===== config.mk =====
export PLATFORM = asap7
export DESIGN_NAME = mux3_rr_arbiter
export DESIGN_NICKNAME = d
export VERILOG_FILES = /design/src/rtl/mux3_rr_arbiter.sv
export SDC_FILE = /design/constraint.sdc
export NUM_CORES = 1
export LEC_CHECK = 0
export BUFFER_PORTS_ARGS = -buffer_cell BUFx4_ASAP7_75t_R
export CAP_MARGIN = 10
export CORE_ASPECT_RATIO = 1.2
export CORE_MARGIN = 1
export CORE_UTILIZATION = 40
export CORNER = WC
export DETAILED_ROUTE_END_ITERATION = 8
export HOLD_SLACK_MARGIN = 8.0
export MAX_ROUTING_LAYER = M5
export PLACE_DENSITY_LB_ADDON = 0.3
export REMOVE_ABC_BUFFERS = 1
export SETUP_SLACK_MARGIN = 20.0
export SLEW_MARGIN = 10
export SYNTH_ARGS = -nofsm -noshare
export SYNTH_HDL_FRONTEND = slang
export SYNTH_SLANG_ARGS = --single-unit

===== constraint.sdc =====
# times in ps, capacitances in fF
create_clock -name CLK -period 470 [get_ports CLK]
set_input_delay 94 -clock CLK [delete_from_list [all_inputs] [get_ports CLK]]
set_output_delay 94 -clock CLK [all_outputs]
set_load 1 [all_outputs]

===== src/rtl/mux3_rr_arbiter.sv =====
// Round-robin owner selection for a shared 3:1 mux; the grant is held until the owner's last beat or a watchdog release.
// One cycle grant latency from idle, back-to-back re-grant on the last beat; the owner sees sink ready, the others see 0.
module mux3_rr_arbiter #(
  parameter int unsigned timeout = 16
) (
  input  logic       CLK,
  input  logic       RESET,
  input  logic [2:0] IN_VALID,
  input  logic [2:0] IN_LAST,
  output logic [2:0] IN_READY,
  output logic       OUT_VALID,
  input  logic       OUT_READY,
  output logic [1:0] Select,
  output logic [2:0] Grant,
  output logic       Busy,
  output logic       Forced
);

  typedef enum logic {IDLE = 1'b0, GRANT = 1'b1} state_t;

  localparam logic [7:0] TIMEOUT_C = 8'(timeout);

  state_t     state_q, state_d;
  logic [1:0] sel_q, sel_d;
  logic [1:0] last_q, last_d;
  logic [2:0] grant_q, grant_d;
  logic [7:0] wd_q, wd_d;
  logic       forced_q, forced_d;

  logic       owner_vld;
  logic       owner_last;
  logic       xfer;
  logic [1:0] win;

  // Search order starts just after ptr and wraps, so ptr itself comes last.
  function automatic logic [1:0] rr_pick(input logic [2:0] req, input logic [1:0] ptr);
    logic [1:0] first;
    logic [1:0] second;
    first  = (ptr == 2'd2) ? 2'd0 : ptr + 2'd1;
    second = (first == 2'd2) ? 2'd0 : first + 2'd1;
    if (req[first])       return first;
    else if (req[second]) return second;
    else                  return ptr;
  endfunction

  function automatic logic [2:0] onehot(input logic [1:0] idx);
    return 3'b001 << idx;
  endfunction

  assign owner_vld  = |(IN_VALID & grant_q);
  assign owner_last = |(IN_LAST & grant_q);
  assign xfer       = owner_vld & OUT_READY;

  assign OUT_VALID = owner_vld;
  assign IN_READY  = grant_q & {3{OUT_READY}};
  assign Select    = sel_q;
  assign Grant     = grant_q;
  assign Busy      = (state_q == GRANT);
  assign Forced    = forced_q;

  always_comb begin
    state_d  = state_q;
    sel_d    = sel_q;
    last_d   = last_q;
    grant_d  = grant_q;
    wd_d     = wd_q;
    forced_d = 1'b0;
    win      = rr_pick(IN_VALID, last_q);
    case (state_q)
      IDLE: begin
        if (|IN_VALID) begin
          state_d = GRANT;
          grant_d = onehot(win);
          sel_d   = win;
          last_d  = win;
          wd_d    = 8'd0;
        end
      end
      GRANT: begin
        // last_q already points at the owner, so the owner ranks lowest here.
        if (xfer && owner_last) begin
          wd_d = 8'd0;
          if (|IN_VALID) begin
            grant_d = onehot(win);
            sel_d   = win;
            last_d  = win;
          end else begin
            state_d = IDLE;
            grant_d = 3'b000;
          end
        end else if (owner_vld) begin
          wd_d = 8'd0;
        end else if ((timeout != 0) && (wd_q == TIMEOUT_C - 8'd1)) begin
          state_d  = IDLE;
          grant_d  = 3'b000;
          wd_d     = 8'd0;
          forced_d = 1'b1;
          last_d   = sel_q;
        end else if (wd_q != 8'hFF) begin
          wd_d = wd_q + 8'd1;
        end
      end
      default: begin
        state_d = IDLE;
        grant_d = 3'b000;
      end
    endcase
  end

  always_ff @(posedge CLK or posedge RESET) begin
    if (RESET) begin
      state_q  <= IDLE;
      sel_q    <= 2'd0;
      last_q   <= 2'd2;
      grant_q  <= 3'b000;
      wd_q     <= 8'd0;
      forced_q <= 1'b0;
    end else begin
      state_q  <= state_d;
      sel_q    <= sel_d;
      last_q   <= last_d;
      grant_q  <= grant_d;
      wd_q     <= wd_d;
      forced_q <= forced_d;
    end
  end

endmodule


==> results of run 1 <==
==> worst paths after layout <==
check / start / endpoint / slack (ps) / cells after the start
max in group asynchronous: RESET / last_q[1] / 279 / 2
worst max register to register: wd_q[1] / wd_q[1] / 44 / 5
worst max-delay path: wd_q[1] / wd_q[1] / 44 / 5
worst min register to register: Grant[2] / Grant[2] / 92 / 1
worst min-delay path: RESET / Forced / 90 / 2
min in group CLK: Grant[2] / Grant[2] / 92 / 1
==> sequential cells by signal, indices dropped and copies added (netlist names) <==
signal	count
last_q	2
wd_q	8
Grant	3
Busy	1
Select	2
Forced	1
==> logic make-up after synthesis <==
group / count (synthesis)
flip-flops: 17
buffers and inverters: 20
AO/OA/AOI/OAI: 35
AND/OR/NAND/NOR: 37
other: 1
==> placed cells by master, fill, tap and decap left out, drive strengths merged, types with 2 or more instances in the layout <==
cell,count
OAI21,6
NAND2,8
AO222,2
BUF,25
AO221,2
OR2,2
OAI22,4
AND3,2
AO21,8
DFFASRHQN,17
TIEHI,17
AND2,7
NOR3,2
AOI21,2
OR3,6
NOR2,7
OA21,7
INV,15
==> cell type report <==
cell class / instances / area (sq um)
repair buffers: 21 / 2.08
clock buffers: 4 / 0.292
fillers: 218 / 18.4
flip-flops and latches: 17 / 6.44
well taps: 50 / 1.46
multi-input cells: 72 / 7.70
inverters: 15 / 0.758
tie cells: 17 / 0.744
==> per-layer routing <==
| metal | global-route usage [%] | routed length (um) | up-vias |
|---|---|---|---|
| M7 | - | 0 | - |
| M6 | - | 0 | 0 |
| M5 | 1.92 | 16 | 0 |
| M4 | 1.41 | 16 | 21 |
| M3 | 11.4 | 147 | 50 |
| M2 | 10.1 | 92 | 600 |
| M1 | - | - | 433 |
==> report_power, final <==
part | leakage, uW | internal (uW) | switching (uW)
registers | 0.0360 | 43.7 | 12.0
logic | 0.158 | 47.5 | 45.4
clock network | 0.00377 | 6.74 | 10.2
total | 0.198 | 98.0 | 67.6
==> stage by stage <==
| stage | cells | cell area (sq um) | total power, uW |
|---|---|---|---|
| final | 196 | 19.5 | 166 |
| after global routing | 196 | 19.5 | 173 |
| after CTS | 196 | 19.5 | 167 |
| after detailed placement | 192 | 19.2 | 150 |
| after global placement | 192 | 19.2 | 149 |
| after floorplan | 121 | 15.6 | 125 |
==> worst max-delay path: cells and delay by family (launching register included) <==
family	cells	cell delay, ps
DFF	1	126
and+or+nand+nor	3	196
AOI/OAI and AO/OA	2	74
==> impl_metrics.yaml, run 1 <==
status:
  status: "finished, final reports clean"
floorplanning:
  fp-row-count: 25
  die_h_um: 8.83
  fp.coreArea_sq_um: 37.9
  die_area_sq_um: 68.0
  io-pin-count: 20
  die_w_um: 7.70
  start_util_pct: 41.1
setup_path:
  cp_slowest_cell: "DFFASRHQNx1"
  critPathRequiredTime_ps: 507
  worstPathMaxFanout: 9
  endpoint_kind: "flop"
  arrival_ps: 463
  crit_chain: "OR4x1 -> NOR3x1 -> OR3x1 -> OA21x2 -> OAI22x1"
  criticalPathCategory: "reg -> reg"
  startpoint_type: "flop"
  critical_path.max_stage_delay_ps: 126
global_routing:
  grt_pass1_vias: 1046
  grt_max_degree: 18
  gr-total-overflow: 0
  grt_pass1_wl_um: 453
  grt_use_total_pct: 6.68
sta:
  max_freq_ghz: 2.35
  drv_slew: 0
  final.period_utilization_pct: 90.7
  hold_violations: 0
  setup_violations: 0
  relSlewSlack_pct: 29.4
  grt_setup_unrepaired: "false"
  holdWs_ps: 89.7
  finClkSkew_ps: 5.88
  tns_ps: 0
  worst_pin_slew_ps: 226
  setup_ws_ps: 43.8
  layout_min_cycle_time_ps: 426
synthesis:
  ys_top_cells_by_area: "DFFASRHQNx1 (41%), OA21x2 (4.6%), AO21x1 (4.5%)"
  ys_warn_count: 1
  synth_top_area_cell: "DFFASRHQNx1"
  synth_top_area_share_pct: 41.4
  synth-xor-area-share_pct: 0
  synth_comb_area_leader: "compound AO/OA/AOI/OAI gates"
  ys_async_sr_fraction_pct: 100
  syn_area_sq_um: 15.6
  synth-compound-area-share_pct: 27.0
  synth_simple_gate_area_share_pct: 22.5
  synth_flop_cell: "DFFASRHQNx1"
  ys_ff_latch: 17
  syn_avg_cell_area_sq_um: 0.142
  synth.distinct_cells: 29
  yosysSeqAreaShare_pct: 41.4
  yosys.cell_count.top_type: "DFFASRHQNx1"
  synth_fa_ha_area_share_pct: 0
  yosys-top-cells-count: "DFFASRHQNx1 (17), INVx1 (12), AO21x1 (8), NAND2x1 (8)"
  synthCells: 110
clocking:
  cts_hold_buf: 0
  insertion_delay_ps: 65
  cts_tree: "done"
  cts_root_buffer: "BUFx2"
  cts-resized-gates: 0
  htreeDepth: 1
  post-cts-setup-buffers: 0
  cts_buffers: 3
  cts_max_path_buffers: 2
  clkTransAtPathRegs_ps: 46
  clock-sinks: 17
power:
  ir_drop_v: 0.00285
  leakagePower_uw: 0.198
  powerDensity_mw_per_mm2: 8510
final_layout:
  n_antenna_cell: 0
  utilization_pct: 51.4
  drive_gt1_share_pct: 32.2
  fin_nets: 156
  syn2layout_area_growth_pct: 25.1
placed_design:
  post-dp-hpwl_um: 225
  portBuffers: 19
  place_ws_ps: 45.2
  place.gp.congestion: 0.516
detailed_routing:
  dr.pass1.iters: 2
  wire_per_inst_um: 1.39
  antenna_left: 0
  wl_um: 273
  viasPerCell: 5.63
  drt_first_iter_violations: 6
  drcViolationCount: 0
  vias: 1104
worst_hold_path:
  worst_hold_path_type: "in -> async"
flow_run:
  cap_violations: 0
Note: power is estimated with default switching activity, not from simulation.
==> inputs of run 2 (changes only) <==
--- a/config.mk
+++ b/config.mk
@@ -5,6 +5,7 @@
 export SDC_FILE = /design/constraint.sdc
 export NUM_CORES = 1
 export LEC_CHECK = 0
+export ABC_AREA = 1
 export BUFFER_PORTS_ARGS = -buffer_cell BUFx4_ASAP7_75t_R
 export CAP_MARGIN = 10
 export CORE_ASPECT_RATIO = 1.2
==> run 2 against run 1 <==
Highest routed layer unchanged. Largest power group unchanged. Cell count increased by 27%. Total power increased by 12%. Maximum frequency decreased by 2.4%. Critical path depth decreased by 1. Global-route usage increased by 0.51 points. Worst setup slack got worse by 10 ps. Routed wire length increased by 19%. Critical path type is now reg -> out.
==> impl_metrics.yaml, run 2 <==
sta:
  worst_pin_slew_ps: 232
  final.period_utilization_pct: 92.9
  layout_min_cycle_time_ps: 436
  setup_ws_ps: 33.5
  max_freq_ghz: 2.29
  finClkSkew_ps: 6.48
  setup_violations: 0
  tns_ps: 0
  hold_violations: 0
  holdWs_ps: 85.6
  drv_slew: 0
  grt_setup_unrepaired: "false"
  relSlewSlack_pct: 27.4
clocking:
  cts_hold_buf: 0
  cts_buffers: 3
  cts_tree: "done"
  cts-resized-gates: 0
  cts_max_path_buffers: 2
  insertion_delay_ps: 67
  cts_root_buffer: "BUFx2"
  htreeDepth: 1
  clock-sinks: 17
  clkTransAtPathRegs_ps: 50
  post-cts-setup-buffers: 0
global_routing:
  grt_max_degree: 18
  gr-total-overflow: 0
  grt_pass1_vias: 1310
  grt_use_total_pct: 7.20
  grt_pass1_wl_um: 560
setup_path:
  criticalPathCategory: "reg -> out"
  worstPathMaxFanout: 4
  critical_path.max_stage_delay_ps: 137
  crit_chain: "INVx4 -> NAND2x2 -> NAND3x2 -> BUFx4"
  cp_slowest_cell: "DFFASRHQNx1"
  crit_buf_inv: 2
  crit_family: "flip-flops"
  arrival_ps: 342
  critPathRequiredTime_ps: 376
  endpoint_kind: "output port"
  startpoint_type: "flop"
detailed_routing:
  top_layer: "M5"
  drcViolationCount: 0
  wl_m4_um: 19
  viasPerCell: 5.21
  m2_length_um: 126
  dr.pass1.iters: 2
  antenna_left: 0
  drt_first_iter_violations: 12
  wire_per_inst_um: 1.31
  dr_wl_m3_um: 170
  vias: 1291
  wl_um: 325
synthesis:
  syn_avg_cell_area_sq_um: 0.125
  yosysSeqAreaShare_pct: 33.6
  synth_top_area_share_pct: 33.6
  ys_async_sr_fraction_pct: 100
  ys_warn_count: 1
  synth_top_area_cell: "DFFASRHQNx1"
  ys_ff_latch: 17
  yosys-top-cells-count: "NAND2x1 (33), INVx1 (26), NOR2x1 (18)"
  synth.distinct_cells: 26
  synthCells: 154
  syn_area_sq_um: 19.2
  yosys.cell_count.top_type: "NAND2x1"
  synth_flop_cell: "DFFASRHQNx1"
  ys_top_cells_by_area: "DFFASRHQNx1 (34%), NAND2x1 (15%), NOR2x1 (8.2%)"
final_layout:
  drive_gt1_share_pct: 24.7
  design_area_sq_um: 23.9
  regMostFlops: "wd_q"
  final_common_cell: "NAND2x1"
  syn2layout_area_growth_pct: 24.5
  n_antenna_cell: 0
  fin_nets: 204
  mostFrequentLayoutCells: "NAND2x1 (33), INVx1 (26), BUFx4 (19)"
  largest_reg_flops: 8
placed_design:
  portBuffers: 19
  post-dp-hpwl_um: 275
  place.gp.congestion: 0.533
  placed_area_sq_um: 23.4
  place_ws_ps: 44.4
floorplanning:
  io-pin-count: 20
  die_h_um: 9.59
  fp.coreArea_sq_um: 45.7
  start_util_pct: 42.0
  fp-row-count: 27
  die_area_sq_um: 79.8
  die_w_um: 8.32
power:
  powerDensity_mw_per_mm2: 7750
  ir_drop_v: 0.00144
  leakagePower_uw: 0.254
flow_run:
  cap_violations: 0
status:
  status: "finished, final reports clean"
worst_hold_path:
  worst_hold_path_type: "reg -> reg"
## run 2: cell count changes after synthesis, sizes merged, moves of 6 or more
cell | previous run | this run
OAI21 | 6 | 12
INV | 15 | 33
NOR2 | 7 | 19
NAND2 | 8 | 39
AO21 | 8 | 2
## run 2: kinds of logic after synthesis
| group | after synthesis | synth area share [%] |
|---|---|---|
| flip-flops | 17 | 33.6 |
| buffers and inverters | 34 | 9.19 |
| AO/OA/AOI/OAI | 27 | 16.6 |
| other | 1 | 0.228 |
| AND/OR/NAND/NOR | 74 | 39.5 |
| XOR/XNOR | 1 | 0.836 |
## run 2: path summary, 6_finish.rpt
| path | start | to | slack, ps | depth (start not counted) |
|---|---|---|---|---|
| max | Grant[2] | OUT_VALID | 34 | 4 |
| min | Select[0] | Select[0] | 86 | 1 |
| max reg2reg | wd_q[0] | wd_q[5] | 45 | 8 |
| min reg2reg | Select[0] | Select[0] | 86 | 1 |
| max in group asynchronous | RESET | last_q[1] | 281 | 2 |
| min in group asynchronous | RESET | Select[0] | 89 | 2 |
## run 2: metal layers
metal / global-route usage (%) / vias up
M1: - / 532
M4: 1.53 / 9
M6: - / 0
M2: 11.4 / 708
M7: - / -
M5: 2.00 / 0
M3: 11.8 / 42
## run 2: stage by stage
step	utilization, %	instances	power, uW
finish	52.3	248	185
detailed placement	51.2	243	163
CTS	52.2	247	186
floorplan	-	169	141
global route	52.3	248	193
global placement	51.2	243	161
## run 2: layout make-up
class	count	area (sq um)
Multi-Input combinational cell	102	10.9
Timing Repair Buffer	21	2.08
Sequential cell	17	6.44
Inverter	33	1.69
Tap cell	54	1.57
Fill cell	258	21.8
Clock buffer	4	0.423
Tie cell	17	0.744
## run 2: report_power, final
part           switching [uW]  total, uW  leakage, uW  internal, uW
Combinational            62.4        107        0.211          44.2
Clock                    11.1       23.2      0.00707          12.1
Sequential               12.7       55.2       0.0363          42.5
Total                    86.1        185        0.254          98.8
==> inputs of run 3 (changes only) <==
--- a/config.mk
+++ b/config.mk
@@ -6,7 +6,7 @@
 export NUM_CORES = 1
 export LEC_CHECK = 0
 export ABC_AREA = 1
-export BUFFER_PORTS_ARGS = -buffer_cell BUFx4_ASAP7_75t_R
+export BUFFER_PORTS_ARGS = -buffer_cell BUFx3_ASAP7_75t_R
 export CAP_MARGIN = 10
 export CORE_ASPECT_RATIO = 1.2
 export CORE_MARGIN = 1
==> run 3 against run 2 <==
Sequential power grew 2%. Clock power shrank 26%. Critical path type unchanged. Hold slack lost 62 ps. Largest power group unchanged.
==> impl_metrics.yaml, run 3 (synthesis gave the netlist of run 2 again) <==
final_layout:
  n_antenna_cell: 0
  fin_nets: 204
  regMostFlops: "wd_q"
  drive_gt1_share_pct: 24.7
  syn2layout_area_growth_pct: 22.5
  final_common_cell: "NAND2x1"
  stdcell_count: 248
  largest_reg_flops: 8
  mostFrequentLayoutCells: "NAND2x1 (33), INVx1 (26), BUFx3 (19)"
detailed_routing:
  wire_per_inst_um: 1.27
  vias: 1319
  wl_um: 315
  drt_first_iter_violations: 15
  drcViolationCount: 0
  viasPerCell: 5.32
  antenna_left: 0
  dr.pass1.iters: 2
  m2_length_um: 124
  dr_wl_m3_um: 160
  wl_m4_um: 21
clocking:
  cts_max_path_buffers: 2
  cts_hold_buf: 0
  cts_root_buffer: "BUFx2"
  insertion_delay_ps: 67
  clkTransAtPathRegs_ps: 50
  htreeDepth: 1
  post-cts-setup-buffers: 0
  cts_tree: "done"
  cts_buffers: 3
  clock-sinks: 17
  cts-resized-gates: 0
floorplanning:
  fp.coreArea_sq_um: 45.7
  die_w_um: 8.32
  die_h_um: 9.59
  start_util_pct: 42.0
  fp-row-count: 27
  die_area_sq_um: 79.8
  io-pin-count: 20
setup_path:
  crit_family: "flip-flops"
  arrival_ps: 339
  crit_start: "Grant[0]"
  critPathRequiredTime_ps: 376
  cp_slowest_cell: "DFFASRHQNx1"
  r2r_slack_ps: 45
  criticalPathCategory: "reg -> out"
  endpoint_kind: "output port"
  worstPathMaxFanout: 4
  crit_chain: "INVx6 -> NAND2x2 -> NAND3x2 -> BUFx3"
  startpoint_type: "flop"
  critical_path.max_stage_delay_ps: 145
  crit_buf_inv: 2
  crit-reg2reg-launch: "wd_q[0]"
placed_design:
  post-dp-hpwl_um: 271
  place_inst: 244
  portBuffers: 19
  place.gp.congestion: 0.518
  place_ws_ps: 42.8
sta:
  worst_pin_slew_ps: 119
  tns_ps: 0
  relSlewSlack_pct: 63.0
  grt_setup_unrepaired: "false"
  max_freq_ghz: 2.31
  hold_violations: 0
  setup_ws_ps: 37.5
  drv_slew: 0
  layout_min_cycle_time_ps: 433
  holdWs_ps: 23.3
  final.period_utilization_pct: 92.0
  setup_violations: 0
  finClkSkew_ps: 6.37
flow_run:
  cap_violations: 0
power:
  leakagePower_uw: 0.243
  powerDensity_mw_per_mm2: 7510
  ir_drop_v: 0.00141
global_routing:
  gr-total-overflow: 0
  grt_use_total_pct: 7.21
  grt_pass1_wl_um: 563
  grt_pass1_vias: 1342
  grt_max_degree: 15
worst_hold_path:
  worst_hold_path_type: "in -> async"
status:
  status: "finished, final reports clean"
## run 3: cell count changes in the layout (fill, tap and decap cells not counted)
| cell | delta |
|---|---|
| BUFx4 | -19 |
| BUFx10 | -1 |
| BUFx3 | +19 |
| INVx4 | +1 |
## run 3: power breakdown
group	total, uW	internal, uW	switching (uW)
Sequential	56.2	42.5	13.7
Clock	17.2	6.02	11.2
Combinational	103	41.9	60.8
## run 3: worst paths after layout
kind                        endpoint  cells after the start
min in group CLK           Select[0]                      1
max in group asynchronous    wd_q[1]                      3
max                        OUT_VALID                      4
max reg2reg                  wd_q[4]                      8
min reg2reg                Select[0]                      1
min                        last_q[0]                      2
## run 3: layer usage
layer	up-vias	GRT usage, %	part of all wire, %
M1	533	-	-
M2	736	11.7	39
M3	41	11.6	51
M4	9	1.43	6.7
M5	0	2.22	2.9
M6	0	-	0
M7	-	-	0
## run 3: layout make-up
cell class | count | area [sq um]
fillers | 234 | 22.2
inverters | 33 | 1.69
repair buffers | 21 | 1.81
flip-flops and latches | 17 | 6.44
clock inverters | 1 | 0.0875
clock buffers | 3 | 0.219
tie cells | 17 | 0.744
multi-input cells | 102 | 10.9
well taps | 54 | 1.57
## run 3: metrics by stage
stage,utilization [%],area [sq um],power (uW)
finish,51.5,23.5,176
global route,51.5,23.5,185
CTS,51.5,23.5,178
detailed placement,50.8,23.2,161
global placement,50.8,23.2,159
floorplan,-,19.8,141
